==> config.mk <==
export PLATFORM = asap7
export DESIGN_NAME = regfile_operand_fetch
export DESIGN_NICKNAME = d
export VERILOG_FILES = /design/src/rtl/regfile_pkg.sv /design/src/rtl/regfile_fwd_mux.sv /design/src/rtl/regfile_operand_fetch.sv
export SDC_FILE = /design/constraint.sdc
export NUM_CORES = 1
export LEC_CHECK = 0
export ABC_AREA = 0
export BUFFER_PORTS_ARGS = -buffer_cell BUFx3_ASAP7_75t_R
export CAP_MARGIN = 10
export CORE_MARGIN = 2
export CORE_UTILIZATION = 30
export CORNER = BC
export CTS_CLUSTER_SIZE = 24
export DETAILED_ROUTE_END_ITERATION = 10
export GPL_TIMING_DRIVEN = 0
export SLEW_MARGIN = 20
export SYNTH_ARGS = -nofsm -noshare
export SYNTH_HDL_FRONTEND = slang
export SYNTH_HIERARCHICAL = 1
export SYNTH_MINIMUM_KEEP_SIZE = 0
export SYNTH_SLANG_ARGS = --single-unit
==> constraint.sdc <==
# times in ps, capacitances in fF
create_clock -name clk -period 300 [get_ports clk]
set_input_delay 15 -clock clk [delete_from_list [all_inputs] [get_ports clk]]
set_output_delay 15 -clock clk [all_outputs]
set_load 5 [all_outputs]
==> src/rtl/regfile_pkg.sv <==
// Shared types and helpers for the register-file operand-fetch stage.
// Imported by the fetch top and its per-operand forwarding mux.
package regfile_pkg;

  localparam int RF_ADDR_W = 4;
  localparam int RF_DATA_W = 32;

  typedef enum logic [1:0] {
    IDLE,
    RD1,
    RD2,
    VALID
  } fetch_state_e;

  function automatic logic is_x0(
    input logic [RF_ADDR_W-1:0] addr
  );
    return addr == '0;
  endfunction

endpackage

==> src/rtl/regfile_fwd_mux.sv <==
// One operand slot: forward flag, x0 zeroing, capture register,
// and writeback tracking while the operand is held.
module regfile_fwd_mux
  import regfile_pkg::*;
#(
  parameter int ADDR_W = RF_ADDR_W,
  parameter int DATA_W = RF_DATA_W
) (
  input  logic              clk,
  input  logic              rst_n,
  input  logic              issue,
  input  logic              capture,
  input  logic              hold,
  input  logic [ADDR_W-1:0] idx,
  input  logic [DATA_W-1:0] rd_data,
  input  logic              wr_en,
  input  logic [ADDR_W-1:0] wr_addr,
  input  logic [DATA_W-1:0] wr_data,
  output logic [DATA_W-1:0] data
);

  logic              wb_hit;
  logic              fwd_q;
  logic [DATA_W-1:0] fwd_data_q;
  logic [DATA_W-1:0] cap_val;
  logic [DATA_W-1:0] data_q;

  assign wb_hit = wr_en && (wr_addr == idx);
  assign data   = data_q;

  // Capture value: the newest source wins (same-edge wb, then
  // issue-edge forward, then the memory's pre-write read data).
  always_comb begin
    cap_val = rd_data;
    if (is_x0(idx)) begin
      cap_val = '0;
    end else if (wb_hit) begin
      cap_val = wr_data;
    end else if (fwd_q) begin
      cap_val = fwd_data_q;
    end
  end

  // Forward flag: remember a write that raced the read at issue.
  always_ff @(posedge clk or negedge rst_n) begin
    if (!rst_n) begin
      fwd_q      <= 1'b0;
      fwd_data_q <= '0;
    end else if (issue) begin
      fwd_q      <= wb_hit;
      fwd_data_q <= wr_data;
    end
  end

  // Operand register: capture once, then follow later writebacks.
  always_ff @(posedge clk or negedge rst_n) begin
    if (!rst_n) begin
      data_q <= '0;
    end else if (capture) begin
      data_q <= cap_val;
    end else if (hold && wb_hit) begin
      data_q <= wr_data;
    end
  end

endmodule

==> src/rtl/regfile_operand_fetch.sv <==
// Operand fetch in front of a 1-cycle buffered register memory:
// read issue, x0 rule, wb forwarding and valid/ready to execute.
module regfile_operand_fetch
  import regfile_pkg::*;
#(
  parameter int ADDR_W     = RF_ADDR_W,
  parameter int DATA_W     = RF_DATA_W,
  parameter int READ_PORTS = 2
) (
  input  logic                         clk,
  input  logic                         rst_n,
  input  logic                         req_valid,
  output logic                         req_ready,
  input  logic [ADDR_W-1:0]            req_rs1,
  input  logic [ADDR_W-1:0]            req_rs2,
  output logic                         op_valid,
  input  logic                         op_ready,
  output logic [DATA_W-1:0]            op_rs1_data,
  output logic [DATA_W-1:0]            op_rs2_data,
  input  logic                         wb_en,
  input  logic [ADDR_W-1:0]            wb_addr,
  input  logic [DATA_W-1:0]            wb_data,
  output logic [READ_PORTS-1:0]        mem_rd_en,
  output logic [READ_PORTS*ADDR_W-1:0] mem_rd_addr,
  input  logic [READ_PORTS*DATA_W-1:0] mem_rd_data,
  output logic                         mem_wr_en,
  output logic [ADDR_W-1:0]            mem_wr_addr,
  output logic [DATA_W-1:0]            mem_wr_data
);

  localparam bit SERIAL = (READ_PORTS == 1);

  fetch_state_e      state;
  fetch_state_e      state_nxt;
  logic              accept;
  logic [ADDR_W-1:0] rs1_q;
  logic [ADDR_W-1:0] rs2_q;
  logic [ADDR_W-1:0] rs1_idx;
  logic [ADDR_W-1:0] rs2_idx;
  logic              iss1;
  logic              iss2;
  logic              cap1;
  logic              cap2;
  logic              hold1;
  logic              hold2;
  logic [DATA_W-1:0] rd_data0;
  logic [DATA_W-1:0] rd_data1;

  // x0 is never written; the memory itself does not know that.
  assign mem_wr_en   = wb_en && !is_x0(wb_addr);
  assign mem_wr_addr = wb_addr;
  assign mem_wr_data = wb_data;

  assign op_valid = (state == VALID);

  // Issue index comes straight from decode in the accept cycle.
  assign rs1_idx = accept ? req_rs1 : rs1_q;
  assign rs2_idx = accept ? req_rs2 : rs2_q;

  // State register.
  always_ff @(posedge clk or negedge rst_n) begin
    if (!rst_n) begin
      state <= IDLE;
    end else begin
      state <= state_nxt;
    end
  end

  // Next-state logic.
  always_comb begin
    state_nxt = state;
    unique case (state)
      IDLE: begin
        if (accept) state_nxt = RD1;
      end
      RD1: begin
        state_nxt = SERIAL ? RD2 : VALID;
      end
      RD2: begin
        state_nxt = VALID;
      end
      VALID: begin
        if (accept) begin
          state_nxt = RD1;
        end else if (op_ready) begin
          state_nxt = IDLE;
        end
      end
      default: state_nxt = IDLE;
    endcase
  end

  // Handshake and per-operand strobes.
  always_comb begin
    req_ready = 1'b0;
    cap1      = 1'b0;
    cap2      = 1'b0;
    hold1     = 1'b0;
    hold2     = 1'b0;
    iss2      = 1'b0;
    unique case (state)
      IDLE: begin
        req_ready = 1'b1;
      end
      RD1: begin
        cap1 = 1'b1;
        cap2 = !SERIAL;
        iss2 = SERIAL;
      end
      RD2: begin
        cap2  = 1'b1;
        hold1 = 1'b1;
      end
      VALID: begin
        req_ready = op_ready;
        hold1     = 1'b1;
        hold2     = 1'b1;
      end
      default: ;
    endcase
    accept = req_valid && req_ready && rst_n;
    iss1   = accept;
    if (!SERIAL) iss2 = accept;
    if (accept) begin
      hold1 = 1'b0;
      hold2 = 1'b0;
    end
  end

  // Indices latched at accept for later issue and capture.
  always_ff @(posedge clk or negedge rst_n) begin
    if (!rst_n) begin
      rs1_q <= '0;
      rs2_q <= '0;
    end else if (accept) begin
      rs1_q <= req_rs1;
      rs2_q <= req_rs2;
    end
  end

  generate
    if (SERIAL) begin : g_serial
      assign mem_rd_en   = accept || (state == RD1);
      assign mem_rd_addr = accept ? req_rs1 : rs2_q;
      assign rd_data0    = mem_rd_data[DATA_W-1:0];
      assign rd_data1    = mem_rd_data[DATA_W-1:0];
    end else begin : g_dual
      assign mem_rd_en   = {accept, accept};
      assign mem_rd_addr = {req_rs2, req_rs1};
      assign rd_data0    = mem_rd_data[DATA_W-1:0];
      assign rd_data1    = mem_rd_data[2*DATA_W-1:DATA_W];
    end
  endgenerate

  regfile_fwd_mux #(
    .ADDR_W (ADDR_W),
    .DATA_W (DATA_W)
  ) u_fwd_rs1 (
    .clk     (clk),
    .rst_n   (rst_n),
    .issue   (iss1),
    .capture (cap1),
    .hold    (hold1),
    .idx     (rs1_idx),
    .rd_data (rd_data0),
    .wr_en   (mem_wr_en),
    .wr_addr (wb_addr),
    .wr_data (wb_data),
    .data    (op_rs1_data)
  );

  regfile_fwd_mux #(
    .ADDR_W (ADDR_W),
    .DATA_W (DATA_W)
  ) u_fwd_rs2 (
    .clk     (clk),
    .rst_n   (rst_n),
    .issue   (iss2),
    .capture (cap2),
    .hold    (hold2),
    .idx     (rs2_idx),
    .rd_data (rd_data1),
    .wr_en   (mem_wr_en),
    .wr_addr (wb_addr),
    .wr_data (wb_data),
    .data    (op_rs2_data)
  );

endmodule

Yosys cells after proc, flatten, opt, wreduce, memory -nomap -nowiden
Cells that the tools add are included.
- register bits after elaboration: 108
- output and inout bits: 113
- logic and storage cells: 55
- reductions and logical operators: 17
- mux-type cells: 23
- equality and inequality tests: 7
- operators by type and width (kind ; number):
    $mux 32 ; 10
    $logic_not 4->1 ; 3
    $eq 4x4->1 ; 2
    $mux 4 ; 2
    $logic_and 1x1->1 ; 7
    $mux 1 ; 6
    $mux 2 ; 3
    $pmux 2 s3 ; 1
    $eq 2x2->1 const B ; 2
    $reduce_bool 2->1 ; 2
    $reduce_or 2->1 ; 2
    $ne 3x1->1 const B ; 1
    $eq 2x1->1 const B ; 1
    $logic_not 2->1 ; 1
    $ne 2x2->1 const B ; 1
    $pmux 1 s2 ; 1
    $reduce_and 2->1 ; 1
    $logic_not 1->1 ; 1

Logic depth before layout (Yosys ltp)
Gate-level depths: netlist (run 1).
- depth after elaboration: 10
- mapped depth: 11

Modules after synthesis
Netlist (run 1), hierarchy kept.
- by module, submodules not included (module ; sequential area each (sq um) ; cells each ; times used ; area an instance (sq um)):
    regfile_fwd_mux ; 24.640 ; 364 ; 2 ; 51.467
    regfile_operand_fetch ; 3.791 ; 107 ; 1 ; 12.043

Worst setup path after synthesis (run 1)
OpenSTA, ideal clock, no wires.
- kind: reg2reg
- from: register state[0]
- to: register u_fwd_rs1.data_q[10], in the netlist u_fwd_rs1/data[10]
- cell stages (with the launch flop): 11
- setup time: 14.9 ps
- required time: 285.1 ps
- period minus slack after synthesis: 285.5 ps
- setup slack: 14.5 ps
- arrival time: 270.6 ps
- cell sequence: DFFASRHQNx1 > NOR2x2 > AO21x1 > BUFx6f > AOI22x1 > XNOR2x1 > AND5x2 > AOI21x1 > NOR2x2 > BUFx6f > AO32x2
- word-level cells in the longest chain between the ends: 10
- RTL lines (item ; line ; text):
    start: declaration ; regfile_operand_fetch.sv:33 ; fetch_state_e state;
    start signal: assignment ; regfile_operand_fetch.sv:65 ; state <= state_nxt;
    $eq 2x2->1 (*) ; -- ;
    named net op_valid ; regfile_operand_fetch.sv:16 ; output logic op_valid,
    $pmux 1 s2 (*) ; regfile_operand_fetch.sv:101 ; unique case (state)
    named net req_ready ; regfile_operand_fetch.sv:13 ; output logic req_ready,
    $logic_and 1x1->1 (*) (2 in a row) ; regfile_operand_fetch.sv:121 ; accept = req_valid && req_ready && rst_n;
    $mux 4 (*) ; -- ;
    named net rs1_idx[3] ; regfile_operand_fetch.sv:38 ; logic [ADDR_W-1:0] rs1_idx;
    $eq 4x4->1 ; regfile_fwd_mux.sv:28 ; assign wb_hit = wr_en && (wr_addr == idx);
    $logic_and 1x1->1 ; regfile_fwd_mux.sv:28 ;
    $mux 32 ; regfile_fwd_mux.sv:37 ; end else if (wb_hit) begin
    $mux 32 ; regfile_fwd_mux.sv:35 ; if (is_x0(idx)) begin
    $mux 32 ; regfile_fwd_mux.sv:59 ; end else if (capture) begin
    end signal: assignment ; regfile_fwd_mux.sv:60 ; data_q <= cap_val;
    end signal: assignment ; regfile_fwd_mux.sv:62 ; data_q <= wr_data;
    end: declaration ; regfile_fwd_mux.sv:26 ; logic [DATA_W-1:0] data_q;
Mark *: on every way through the listed nets, which the timed path passes. The rest lies on a longest branch.
A chain may end at the register's enable or synchronous reset.

Worst setup path after layout (run 1)
- from: register state[0]
- to: register u_fwd_rs2.data_q[22], in the netlist u_fwd_rs2/data[22]
- word-level cells in the longest chain between the ends: 10
- RTL lines (item ; line ; text):
    $eq 2x2->1 or $logic_not 2->1 (tied branches) ; regfile_operand_fetch.sv:101 ;
    $pmux 1 s2 (*) ; regfile_operand_fetch.sv:101 ;
    $logic_and 1x1->1 (*) (2 in a row) ; regfile_operand_fetch.sv:121 ;
    $mux 4 (*) ; -- ;
    named net rs2_idx[1] ; regfile_operand_fetch.sv:39 ; logic [ADDR_W-1:0] rs2_idx;
    $eq 4x4->1 ; regfile_fwd_mux.sv:28 ;
    $logic_and 1x1->1 ; regfile_fwd_mux.sv:28 ;
    $mux 32 ; regfile_fwd_mux.sv:37 ;
    $mux 32 ; regfile_fwd_mux.sv:35 ;
    $mux 32 ; regfile_fwd_mux.sv:59 ;
    end signal: assignment ; regfile_fwd_mux.sv:60 ;
    end signal: assignment ; regfile_fwd_mux.sv:62 ;
    end: declaration ; regfile_fwd_mux.sv:26 ;
Marked as above.

==> results of run 1 <==
worst paths after layout:
check                              startpoint            endpoint
max                                  state[0]  u_fwd_rs2/data[22]
min                           mem_rd_data[56]  u_fwd_rs2/data[24]
max reg2reg                          state[0]  u_fwd_rs2/data[22]
min reg2reg                u_fwd_rs1/data[31]  u_fwd_rs1/data[31]
max in group asynchronous               rst_n  u_fwd_rs2/data[18]
min in group asynchronous               rst_n            rs1_q[1]
cells by family after synthesis:
logic type / share of synthesized area, %
AND/OR/NAND/NOR: 23.0
flip-flops: 46.2
XOR/XNOR: 1.36
other: 0.114
AO/OA/AOI/OAI: 18.6
buffers and inverters: 10.8
where the power goes:
group	internal (W)	total [W]	switching [W]
sequential	0.00124	0.00144	0.000202
clock	0.000475	0.000764	0.000289
combinational	0.00155	0.00309	0.00153
total	0.00327	0.00530	0.00203
cell type report:
class,count,share of cell area (%)
clock inverter,3,0.138
clock buffer,29,3.08
sequential,140,31.4
timing repair buffer,465,22.7
tap,142,2.45
inverter,77,2.01
buffer,107,5.30
multi-input combinational,507,29.2
tie,140,3.63
registers in the layout, summed over array words and instances (netlist names):
| name | count |
|---|---|
| rs1_q | 4 |
| rs2_q | 4 |
| u_fwd_rs2/fwd_data_q | 32 |
| u_fwd_rs1/data | 32 |
| u_fwd_rs1/fwd_data_q | 32 |
| state | 2 |
| u_fwd_rs2/fwd_q | 1 |
| u_fwd_rs2/data | 32 |
| u_fwd_rs1/fwd_q | 1 |
synthesized netlist by cell type, types with 6 or more instances:
library cell  number
OR3x1             58
AO21x1           131
OR3x2              6
AOI22x1            6
AO32x1             6
AO32x2            60
BUFx2             88
INVx1             75
BUFx6f            15
DFFASRHQNx1      140
OR2x2             64
XNOR2x1            8
NOR2x1           144
metal layers:
metal / global-route usage (%) / up-vias / part of all wire, %
M4: 3.79 / 125 / 10
M7: 0 / - / 0
M6: 0 / 0 / 0
M3: 16.8 / 647 / 47
M2: 18.3 / 5652 / 38
M5: 2.52 / 0 / 4.3
M1: - / 3845 / -
through the flow:
step / cells / util (%) / area [um2] / hold WS [ps] / setup TNS, ps
after floorplan: 972 / - / 121 / -1.90 / 0
after detailed placement: 1342 / 39.0 / 146 / 25.6 / -1765
after global placement: 1339 / 38.7 / 145 / 33.6 / -11168
after global routing: 1610 / 45.2 / 169 / 0.0331 / -214
after CTS: 1602 / 45.0 / 168 / 0.116 / 0
final: 1610 / 45.2 / 169 / 3.51 / 0
repair_timing:
item,in CTS,in global routing
cloned,0,1
gates resized for setup,0,1
setup endpoints to repair,62,60
hold buffers,217,5
endpoints found under the hold margin,211,5
pin swaps,5,21
setup buffers,11,3
worst min-delay path: cells and delay by family:
| kind | cells | cell delay, ps |
|---|---|---|
| AOI/OAI and AO/OA | 2 | 34 |
| and+or+nand+nor | 1 | 20 |
| buffers and inverters | 1 | 10 |
==> impl_summary.txt, run 1 <==
----------------------------------------------------
[Critical path]
  Number of cells on the critical path ... 11
  Slowest cell on the critical path ... DFFASRHQNx1
  Cells traversed along the worst timing path ... BUFx3 > AND4x2 > NOR2x1 > AOI22x1 > XNOR2x1 > AND5x2 > BUFx6f > NOR2x2 > BUFx6f > OR2x2 > AO32x2
  Buf/Inv on CP ... 3
  Kind of start point of the critical path ... register
  Crit Path Class ... reg2reg
  Highest net fanout along the worst path ... 10
  Depth of the most critical reg-to-reg path ... 11
  Family with the most delay on the worst path ... simple AND/OR/NAND/NOR gates
  Maximum single-stage delay on the critical path ... between 40 and 50 ps
  Worst EP required ... roughly 360 ps
  Most common cell type on the critical path ... BUFx6f
  Worst path arrival time ... ~350 ps
  Crit. End Element ... register
  R2r setup slk ... 4 ps

[Clocking]
  Library cell used as clock root buffer ... BUFx4
  CTS sink cnt ... between 100 and 150
  Buffers from clock root to sink, at most ... 2
  Clock-pin slew on the worst setup and hold paths ... roughly 11 ps
  H-tree depth ... 4
  CTS tree ... built
  Clock latency at the later pin of the worst-skew pair ... between 60 and 70 ps
  Number of CTS-inserted buffers ... 17

[Timing]
  Slew Limit Fails ... 0
  Unrepaired setup endpoints after global routing ... true
  Highest achievable clock rate ... around 3.4 GHz
  Minimum setup slack in the final design ... between 3 and 4 ps
  Total count of hold-check failures in the final report ... 0
  Fin crit share ... between 90% and 100%
  Worst relative slew slack ... a little over two thirds
  Largest clock skew in the final design ... 4.68 ps
  Final setup fails ... 0
  Clock period minus final worst setup slack ... 296 ps
  Slew @ Worst Pin ... ~98 ps

[Route]
  1st-pass router iterations ... 4
  Detailed-route via count ... between 10,000 and 15,000
  Number of violations reported at the end of detailed-routing iteration 0 ... 190
  Routed M4 length ... 403 um
  Per-cell routed wire length ... between 2 and 2.5 um
  Total Wirelength ... 3.93 mm
  Wl on M2 ... around 1.5 mm
  DR WL M3 ... around 1.8 mm
  Post-route ant nets ... 0
  Count of unresolved DRC violations after routing ... 0
  Mean number of vias per cell ... around 6.4

[Global routing]
  First-pass GRT wire length ... 5.85 mm
  Pin count of the biggest net entering global routing ... 48
  Remaining Overflow, GRT ... 0
  Overall track demand over capacity in global routing ... roughly 8.5%
  Number of global-route vias before repair ... 9,904

[Layout]
  Area used by multi-input combinational logic ... about 49 um2
  Final-layout fill cell count ... around 2,000
  Total area of sequential cells ... approximately 53 um2
  Layout area overhead ... 46.8%
  Fraction of final layout cells with drive strength greater than 1 ... between 50% and 60%
  Net total in the final layout ... 1,568
  Antenna cell count ... 0
  Most common cell after layout, fill and taps aside ... BUFx2
  Commonest cells after routing, fill and taps aside ... 316 x BUFx2, 239 x BUFx3, 144 x NOR2x1

[Yosys]
  Number of warnings printed during yosys synthesis ... 34
  Share of the synthesized area in the top cell type ... between 40% and 50%
  Yosys cell types ... 27
  Proportion of register bits with asynchronous set or reset after synthesis ... 100%
  Area contributors post-synth ... DFFASRHQNx1 46%, NOR2x1 11%, AO21x1 10%
  Post-synth design cell area ... between 100 and 150 um2
  Count of state elements after synthesis ... 140
  Mean instance size in the synthesized netlist ... around 0.14 um2
  Prevailing post-synth register cell ... DFFASRHQNx1
  Synthesized netlist cell count ... ~840
  Biggest area consumer among synthesized cells ... DFFASRHQNx1
  Sequential fraction of the synthesis area ... 46.2%

[Floorplanning]
  Die Footprint ... about 560 um2
  Standard-cell row count ... between 70 and 80
  Ports placed on the boundary ... approximately 230
  Die span in y ... around 24 um
  Die width ... ~24 um
  Initial cell density of the core ... between 30% and 40%
  Placeable core region ... between 300 and 400 um2

[Worst hold path]
  Number of cells on the worst hold path ... 4
  Classification of the worst-slack hold path ... in2reg

[Placed design]
  DP HPWL ... roughly 2.8 mm
  Number of buffers added on ports ... 225
  Gp weighted congestion ... 0.549
  Worst Setup Slack post-DPL ... -34.4 ps

[Power and ir drop]
  Pwr Density ... 31,400 mW/mm2
  Max rail drop VDD ... 0.00671 V
  Static leakage power ... between 80 and 90 nW
  Final total power ... 0.00530 W

[Flow run]
  Number of max-cap violations ... 0

[Status]
  Outcome ... complete, no violations

----------------------------------------------------
No activity file was read; power rests on OpenSTA's default activity.
==> run 2, diff against run 1 <==
- REMOVE_ABC_BUFFERS: not set -> 1
==> run 2 against run 1 <==
  * The flow now finishes with violations (negative setup slack)
  * Register-to-register slack worse by 13 ps
  * Critical endpoint is now u_fwd_rs1/data[2]
  * Flip-flop and latch count is the same
  * Die area did not move
  * Combinational power grew 6%
  * First-iteration DRC count grew 25%
==> impl_summary.txt, run 2 (same netlist as run 1, synthesis figures left out) <==
----------------------------------------------------
[Floorplanning]
  Initial cell density of the core ... 30.8% (unchanged)
  Placeable core region ... 374 um2 (unchanged)
  Die Footprint ... 556 um2 (unchanged)
  Ports placed on the boundary ... 226 (unchanged)
  Standard-cell row count ... 71 (unchanged)
  Die width ... 23.6 um (unchanged)
  Die span in y ... 23.6 um (unchanged)

[Status]
  Outcome ... finished, violations left
  Violations in the final reports ... negative setup slack

[Route]
  Count of unresolved DRC violations after routing ... 0 (unchanged)
  Per-cell routed wire length ... 2.46 um (+0.72%)
  Wl on M2 ... 1.49 mm (-1.5%)
  1st-pass router iterations ... 4 (unchanged)
  DR WL M3 ... 1.78 mm (-3.7%)
  Post-route ant nets ... 0 (unchanged)
  Routed M4 length ... 417 um (+3.5%)
  Mean number of vias per cell ... 6.50 (+1.9%)
  Number of violations reported at the end of detailed-routing iteration 0 ... 237 (+25%)
  Total Wirelength ... 3.83 mm (-2.5%)
  Detailed-route via count ... 10,136 (-1.3%)

[Timing]
  Setup_tns ... -185 ps (-185 ps)
  Highest achievable clock rate ... 3.24 GHz (-4.2%)
  Fin crit share ... 103% (+4.3 points)
  Unrepaired setup endpoints after global routing ... true
  Worst relative slew slack ... 41.1% (-28 points)
  Largest clock skew in the final design ... 4.11 ps (-0.563 ps)
  Slew @ Worst Pin ... 189 ps (+91.0 ps)
  Minimum setup slack in the final design ... -8.98 ps (-12.9 ps)
  Final setup fails ... 36 (+36)
  Slew Limit Fails ... 0 (unchanged)
  Clock period minus final worst setup slack ... 309 ps (+12.9 ps)
  Total count of hold-check failures in the final report ... 0 (unchanged)

[Global routing]
  Remaining Overflow, GRT ... 0 (unchanged)
  Number of global-route vias before repair ... 9,386 (-5.2%)
  Overall track demand over capacity in global routing ... 8.16% (-0.31 points)
  Pin count of the biggest net entering global routing ... 59 (+23%)
  First-pass GRT wire length ... 5.63 mm (-3.7%)

[Layout]
  Net total in the final layout ... 1,518 (-3.2%)
  Fraction of final layout cells with drive strength greater than 1 ... 49.6% (-1.7 points)
  Commonest cells after routing, fill and taps aside ... 259 x BUFx3, 223 x BUFx2, 144 x NOR2x1
  Most common cell after layout, fill and taps aside ... BUFx3
  Utilization after layout ... 44.9% (-0.30 points)
  Layout area overhead ... 45.8%
  Antenna cell count ... 0 (unchanged)

[Power and ir drop]
  Max rail drop VDD ... 0.00780 V (+16%)
  Static leakage power ... 90.5 nW (+1.5%)
  Pwr Density ... 32,400 mW/mm2 (+3.3%)

[Critical path]
  Cells traversed along the worst timing path ... BUFx3 > OR4x2 > AO32x1 > XNOR2x1 > AND5x2 > AOI21x1 > BUFx12 > NOR2x2 > BUFx6f > AO32x2
  Kind of start point of the critical path ... register
  Maximum single-stage delay on the critical path ... 45 ps (about the same)
  Slowest cell on the critical path ... DFFASRHQNx1
  Crit. End Element ... register
  Crit Path Class ... reg2reg
  Highest net fanout along the worst path ... 8 (-2)
  Worst path arrival time ... 357 ps (+3 ps)
  Worst EP required ... 348 ps (-10 ps)

[Flow run]
  Number of max-cap violations ... 0 (unchanged)

[Clocking]
  Buffers from clock root to sink, at most ... 2 (unchanged)
  Clock-pin slew on the worst setup and hold paths ... 12 ps (about the same)
  CTS sink cnt ... 140 (unchanged)
  H-tree depth ... 4 (unchanged)
  Number of CTS-inserted buffers ... 17 (unchanged)
  CTS tree ... built
  Library cell used as clock root buffer ... BUFx4
  Clock latency at the later pin of the worst-skew pair ... 64 ps (about the same)

[Placed design]
  DP HPWL ... 2.24 mm (-20%)
  Gp weighted congestion ... 0.524 (-4.6%)
  Number of buffers added on ports ... 225 (unchanged)

[Worst hold path]
  Classification of the worst-slack hold path ... in2reg

----------------------------------------------------
## run 2: area by class of cell
class	count	area, um2
clock buffers	22	4.26
clock inverters	9	0.729
fillers	1872	206
inverters	77	3.40
multi-input cells	514	50.7
flip-flops and latches	140	53.1
well taps	142	4.14
tie cells	140	6.12
repair buffers	515	45.2
## run 2: through the flow
stage | cells | hold slack [ps] | setup WS (ps) | power, W | cell area, um2
final | 1559 | 4.49 | -8.98 | 0.00543 | 168
after detailed placement | 1245 | 33.4 | -247 | 0.00420 | 139
after global placement | 1231 | 33.3 | -346 | 0.00419 | 136
after global routing | 1559 | 0.110 | -15.5 | 0.00562 | 168
after CTS | 1548 | 0.00892 | -5.73 | 0.00540 | 166
after floorplan | 864 | -1.90 | -104 | 0.00348 | 112
## run 2: worst paths after layout
kind,cells after the start,startpoint,to,slack [ps]
worst max-delay path,10,state[0],u_fwd_rs1/data[2],-9
worst min-delay path,5,wb_data[27],u_fwd_rs1/fwd_data_q[27],4
worst max register to register,10,state[0],u_fwd_rs1/data[2],-9
worst min register to register,2,u_fwd_rs1/data[0],u_fwd_rs1/data[0],47
max in group asynchronous,4,rst_n,rs1_q[3],236
min in group asynchronous,3,rst_n,u_fwd_rs1/data[31],9
## run 2: metal layers
metal	vias up	part of all wire (%)	global-route usage, %
M7	-	0	0
M6	0	0	0
M5	0	3.9	2.33
M4	134	11	3.65
M3	639	46	15.8
M2	5608	39	18.2
M1	3755	-	-
## run 2: power breakdown
group / internal (W) / leakage (nW) / total, W / switching, W
clock: 0.000410 / 4.53 / 0.000715 / 0.000304
sequential: 0.00124 / 16.2 / 0.00146 / 0.000216
combinational: 0.00167 / 69.7 / 0.00326 / 0.00159
## run 2: critical path, delay by kind of cell (launching register included)
kind / cells / cell delay [ps]
buffers and inverters: 3 / 59
XOR/XNOR: 1 / 14
flip-flops: 1 / 45
AND/OR/NAND/NOR: 3 / 91
AO/OA/AOI/OAI: 3 / 71
## run 2: what timing repair did
item                                    CTS  global route
hold buffers                            221             1
endpoints found under the hold margin   246             1
pin swaps                                70            29
endpoints found under the setup margin   66            64
resized for setup                        22             5
setup buffers                            40            10
gates cloned                             11             0
==> run 3, diff against run 2 <==
- ABC_AREA: 0 -> 1
==> run 3 against run 2 <==
  * Sequential power shrank 7%
  * Sequential share of layout area shrank 5.8 points
  * Register-to-register slack gained 9 ps
  * Critical path type unchanged
  * The run now ends clean
  * Clock-buffer cell count grew 4
  * Global-route usage shrank 0.47 points
  * Die area grew 14%
==> impl_summary.txt, run 3 <==
----------------------------------------------------
[Status]
  Outcome ... complete, no violations

[Power and ir drop]
  Switching power total ... 0.00290 W (+37%)
  Pwr Density ... 32,000 mW/mm2 (-1.3%)
  Final total power ... 0.00655 W (+21%)
  Clock network fraction of design power ... 12.1% (-1.1 points)
  Combinational Power Share ... 67.1% (+7.1 points)
  Share of power burned in registers ... 20.8% (-6.0 points)
  Internal power contribution ... 0.00366 W (+10%)
  Switching Fraction ... 44.2% (+5.3 points)
  Max rail drop VDD ... 0.0109 V (+40%)
  Static leakage power ... 117 nW (+29%)

[Critical path]
  Family with the most delay on the worst path ... XOR/XNOR gates
  Worst EP required ... 349 ps (about the same)
  Buf/Inv on CP ... 4 (+1)
  Slowest cell on the critical path ... DFFASRHQNx1
  Worst path arrival time ... 349 ps (-8 ps)
  Highest net fanout along the worst path ... 10 (+2)
  Crit. End Element ... register
  Kind of start point of the critical path ... register
  Maximum single-stage delay on the critical path ... 45 ps (about the same)
  Cells traversed along the worst timing path ... BUFx3 > XNOR2x2 > NAND3x1 > NAND2x1 > XOR2x2 > NOR2x2 > INVx3 > NOR2x2 > AOI21x1 > BUFx10 > BUFx12f > NAND2x1 > OAI21x1
  Crit Path Class ... reg2reg
  R2r setup slk ... 0.003 ps (+9 ps)

[Timing]
  Highest achievable clock rate ... 3.33 GHz (+3.0%)
  Largest clock skew in the final design ... 7.14 ps (+3.03 ps)
  Slew Limit Fails ... 0 (unchanged)
  Total count of hold-check failures in the final report ... 0 (unchanged)
  Unrepaired setup endpoints after global routing ... true
  Worst hold-check slack ... 5.52 ps (+1.03 ps)
  Clock period minus final worst setup slack ... 300 ps (-8.98 ps)
  Fin crit share ... 100% (-3.0 points)
  Slew @ Worst Pin ... 166 ps (-22.9 ps)
  Final setup fails ... 0 (-100%)
  Worst relative slew slack ... 48.2% (+7.2 points)

[Yosys]
  Count of state elements after synthesis ... 140 (unchanged)
  Post-synth design cell area ... 134 um2 (+17%)
  Yosys cell types ... 25 (-7.4%)
  Share of the synthesized area in the top cell type ... 39.5% (-6.7 points)
  Sequential fraction of the synthesis area ... 39.5% (-6.7 points)
  Combinational family with the most area after synthesis ... simple AND/OR/NAND/NOR gates
  Library cell with the highest instance count after synthesis ... NOR2x1
  Prevailing post-synth register cell ... DFFASRHQNx1
  Post-synthesis xor/xnor area fraction ... 1.44% (+0.087 points)
  Mean instance size in the synthesized netlist ... 0.128 um2 (-7.1%)
  Commonest cells in the synthesized netlist ... 201 x NOR2x1, 144 x INVx1, 140 x DFFASRHQNx1, 129 x NAND2x1, 86 x BUFx2
  Number of warnings printed during yosys synthesis ... 34 (unchanged)
  Fraction of the mapped netlist area in compound gates ... 21.5% (+2.9 points)
  Arithmetic-cell share of the synthesized area counting full adders, half adders and majority gates ... 0% (unchanged)
  Simple-gate share of the synthesized area ... 25.6% (+2.6 points)
  Biggest area consumer among synthesized cells ... DFFASRHQNx1
  Synthesized netlist cell count ... 1,050 (+26%)
  Area contributors post-synth ... DFFASRHQNx1 40%, NOR2x1 13%, NAND2x1 8.4%
  Proportion of register bits with asynchronous set or reset after synthesis ... 100% (unchanged)

[Global routing]
  Remaining Overflow, GRT ... 0 (unchanged)
  Number of global-route vias before repair ... 10,639 (+13%)
  Pin count of the biggest net entering global routing ... 53 (-10%)
  First-pass GRT wire length ... 6.05 mm (+7.4%)
  Overall track demand over capacity in global routing ... 7.69% (-0.47 points)

[Placed design]
  DP HPWL ... 2.62 mm (+17%)
  Placed Area ... 162 um2 (+16%)
  Gp weighted congestion ... 0.529 (+0.95%)
  Number of buffers added on ports ... 225 (unchanged)

[Route]
  Mean number of vias per cell ... 5.95 (-8.5%)
  Number of violations reported at the end of detailed-routing iteration 0 ... 162 (-32%)
  Routed M4 length ... 435 um (+4.3%)
  Total Wirelength ... 4.16 mm (+8.6%)
  Count of unresolved DRC violations after routing ... 0 (unchanged)
  DR WL M3 ... 1.92 mm (+7.9%)
  1st-pass router iterations ... 3 (-1)
  Post-route ant nets ... 0 (unchanged)
  Per-cell routed wire length ... 2.16 um (-12%)
  Detailed-route via count ... 11,440 (+13%)
  Wl on M2 ... 1.66 mm (+11%)

[Clocking]
  Clock-pin slew on the worst setup and hold paths ... 13 ps (about the same)
  Buffers from clock root to sink, at most ... 2 (unchanged)
  Clock latency at the later pin of the worst-skew pair ... 68 ps (+5 ps)
  H-tree depth ... 4 (unchanged)
  Library cell used as clock root buffer ... BUFx4
  Number of CTS-inserted buffers ... 17 (unchanged)
  CTS tree ... built
  CTS sink cnt ... 140 (unchanged)

[Layout]
  Commonest cells after routing, fill and taps aside ... 328 x BUFx2, 265 x BUFx3, 172 x NOR2x1
  Most common cell after layout, fill and taps aside ... BUFx2
  Area used by multi-input combinational logic ... 69.4 um2 (+37%)
  Final std cell area, no fill ... 205 um2 (+22%)
  Antenna cell count ... 0 (unchanged)
  Layout area overhead ... 52.6%
  Total area of sequential cells ... 53.1 um2 (unchanged)
  Net total in the final layout ... 1,868 (+23%)
  Final-layout fill cell count ... 2,085 (+11%)
  Fraction of final layout cells with drive strength greater than 1 ... 48.0% (-1.6 points)

[Floorplanning]
  Standard-cell row count ... 77 (+8.5%)
  Die span in y ... 25.2 um (+6.7%)
  Die width ... 25.2 um (+6.7%)
  Initial cell density of the core ... 30.7% (-0.085 points)
  Die Footprint ... 633 um2 (+14%)
  Placeable core region ... 438 um2 (+17%)
  Ports placed on the boundary ... 226 (unchanged)

[Worst hold path]
  Classification of the worst-slack hold path ... in2reg

[Flow run]
  Number of max-cap violations ... 0 (unchanged)

----------------------------------------------------
## run 3: cell types whose count changed in the layout (fill, tap and decap cells not counted), sizes merged, moves of 65 or more
cell   delta
BUF     +143
NAND2   +142
OAI21    +76
INV      +67
AO32     -66
AO21     -65
## run 3: path summary, 6_finish.rpt
kind                                   startpoint                       end  depth (start not counted)
worst max-delay path                     state[0]        u_fwd_rs2/data[20]                         13
worst min-delay path                   req_rs2[3]                  rs2_q[3]                          6
worst max register to register           state[0]        u_fwd_rs2/data[20]                         13
worst min register to register  u_fwd_rs2/data[1]         u_fwd_rs2/data[1]                          3
max in group asynchronous                   rst_n  u_fwd_rs2/fwd_data_q[20]                          6
min in group asynchronous                   rst_n                  state[0]                          6
## run 3: cell type report
| class | count | area share (%) |
|---|---|---|
| repair buffers | 654 | 29.2 |
| clock inverters | 6 | 0.263 |
| flip-flops and latches | 140 | 25.9 |
| well taps | 154 | 2.19 |
| clock buffers | 26 | 2.47 |
| inverters | 147 | 3.18 |
| tie cells | 140 | 2.99 |
| multi-input cells | 655 | 33.9 |
## run 3: kinds of logic after synthesis
kind of cell,count (synthesis)
simple gates,367
compound gates,272
buf+inv,256
flops,140
xor+xnor,12
other cells,3
## run 3: stage by stage
step	util (%)	worst slack, ps	TNS [ps]	std cells
after floorplan	-	-362	-32902	1078
after global placement	35.4	-537	-52374	1457
after detailed placement	37.0	-167	-10114	1487
after CTS	44.6	1.79	0	1870
after global routing	46.8	-10.4	-221	1922
final	46.8	0.00319	0	1922
## run 3: worst min-delay path: stages
cell	delay, ps
BUFx2	10
BUFx3	12
BUFx2	13
NAND3x1	12
NAND2x1	10
BUFx2	14
## run 3: power groups by stage
stage,clock [W],sequential [W],combinational (W)
final,0.000793,0.00136,0.00440
after global placement,0,0.00144,0.00299
after global routing,0.000831,0.00138,0.00458
after floorplan,0,0.00142,0.00254
after detailed placement,0,0.00138,0.00341
after CTS,0.000808,0.00136,0.00387
## run 3: timing repair
item / 4_1_cts / 5_1_grt
gates cloned: 4 / 6
pin swaps: 18 / 47
setup buffers: 34 / 32
endpoints found under the setup margin: 105 / 63
endpoints found under the hold margin: 184 / 8
gates resized for setup: 6 / 90
hold buffers: 313 / 14
## run 3: metal layers
layer	global-route usage (%)	part of all wire [%]
M7	0	0
M6	0	0
M5	2.27	3.5
M4	4.07	10
M3	14.6	46
M2	16.8	40
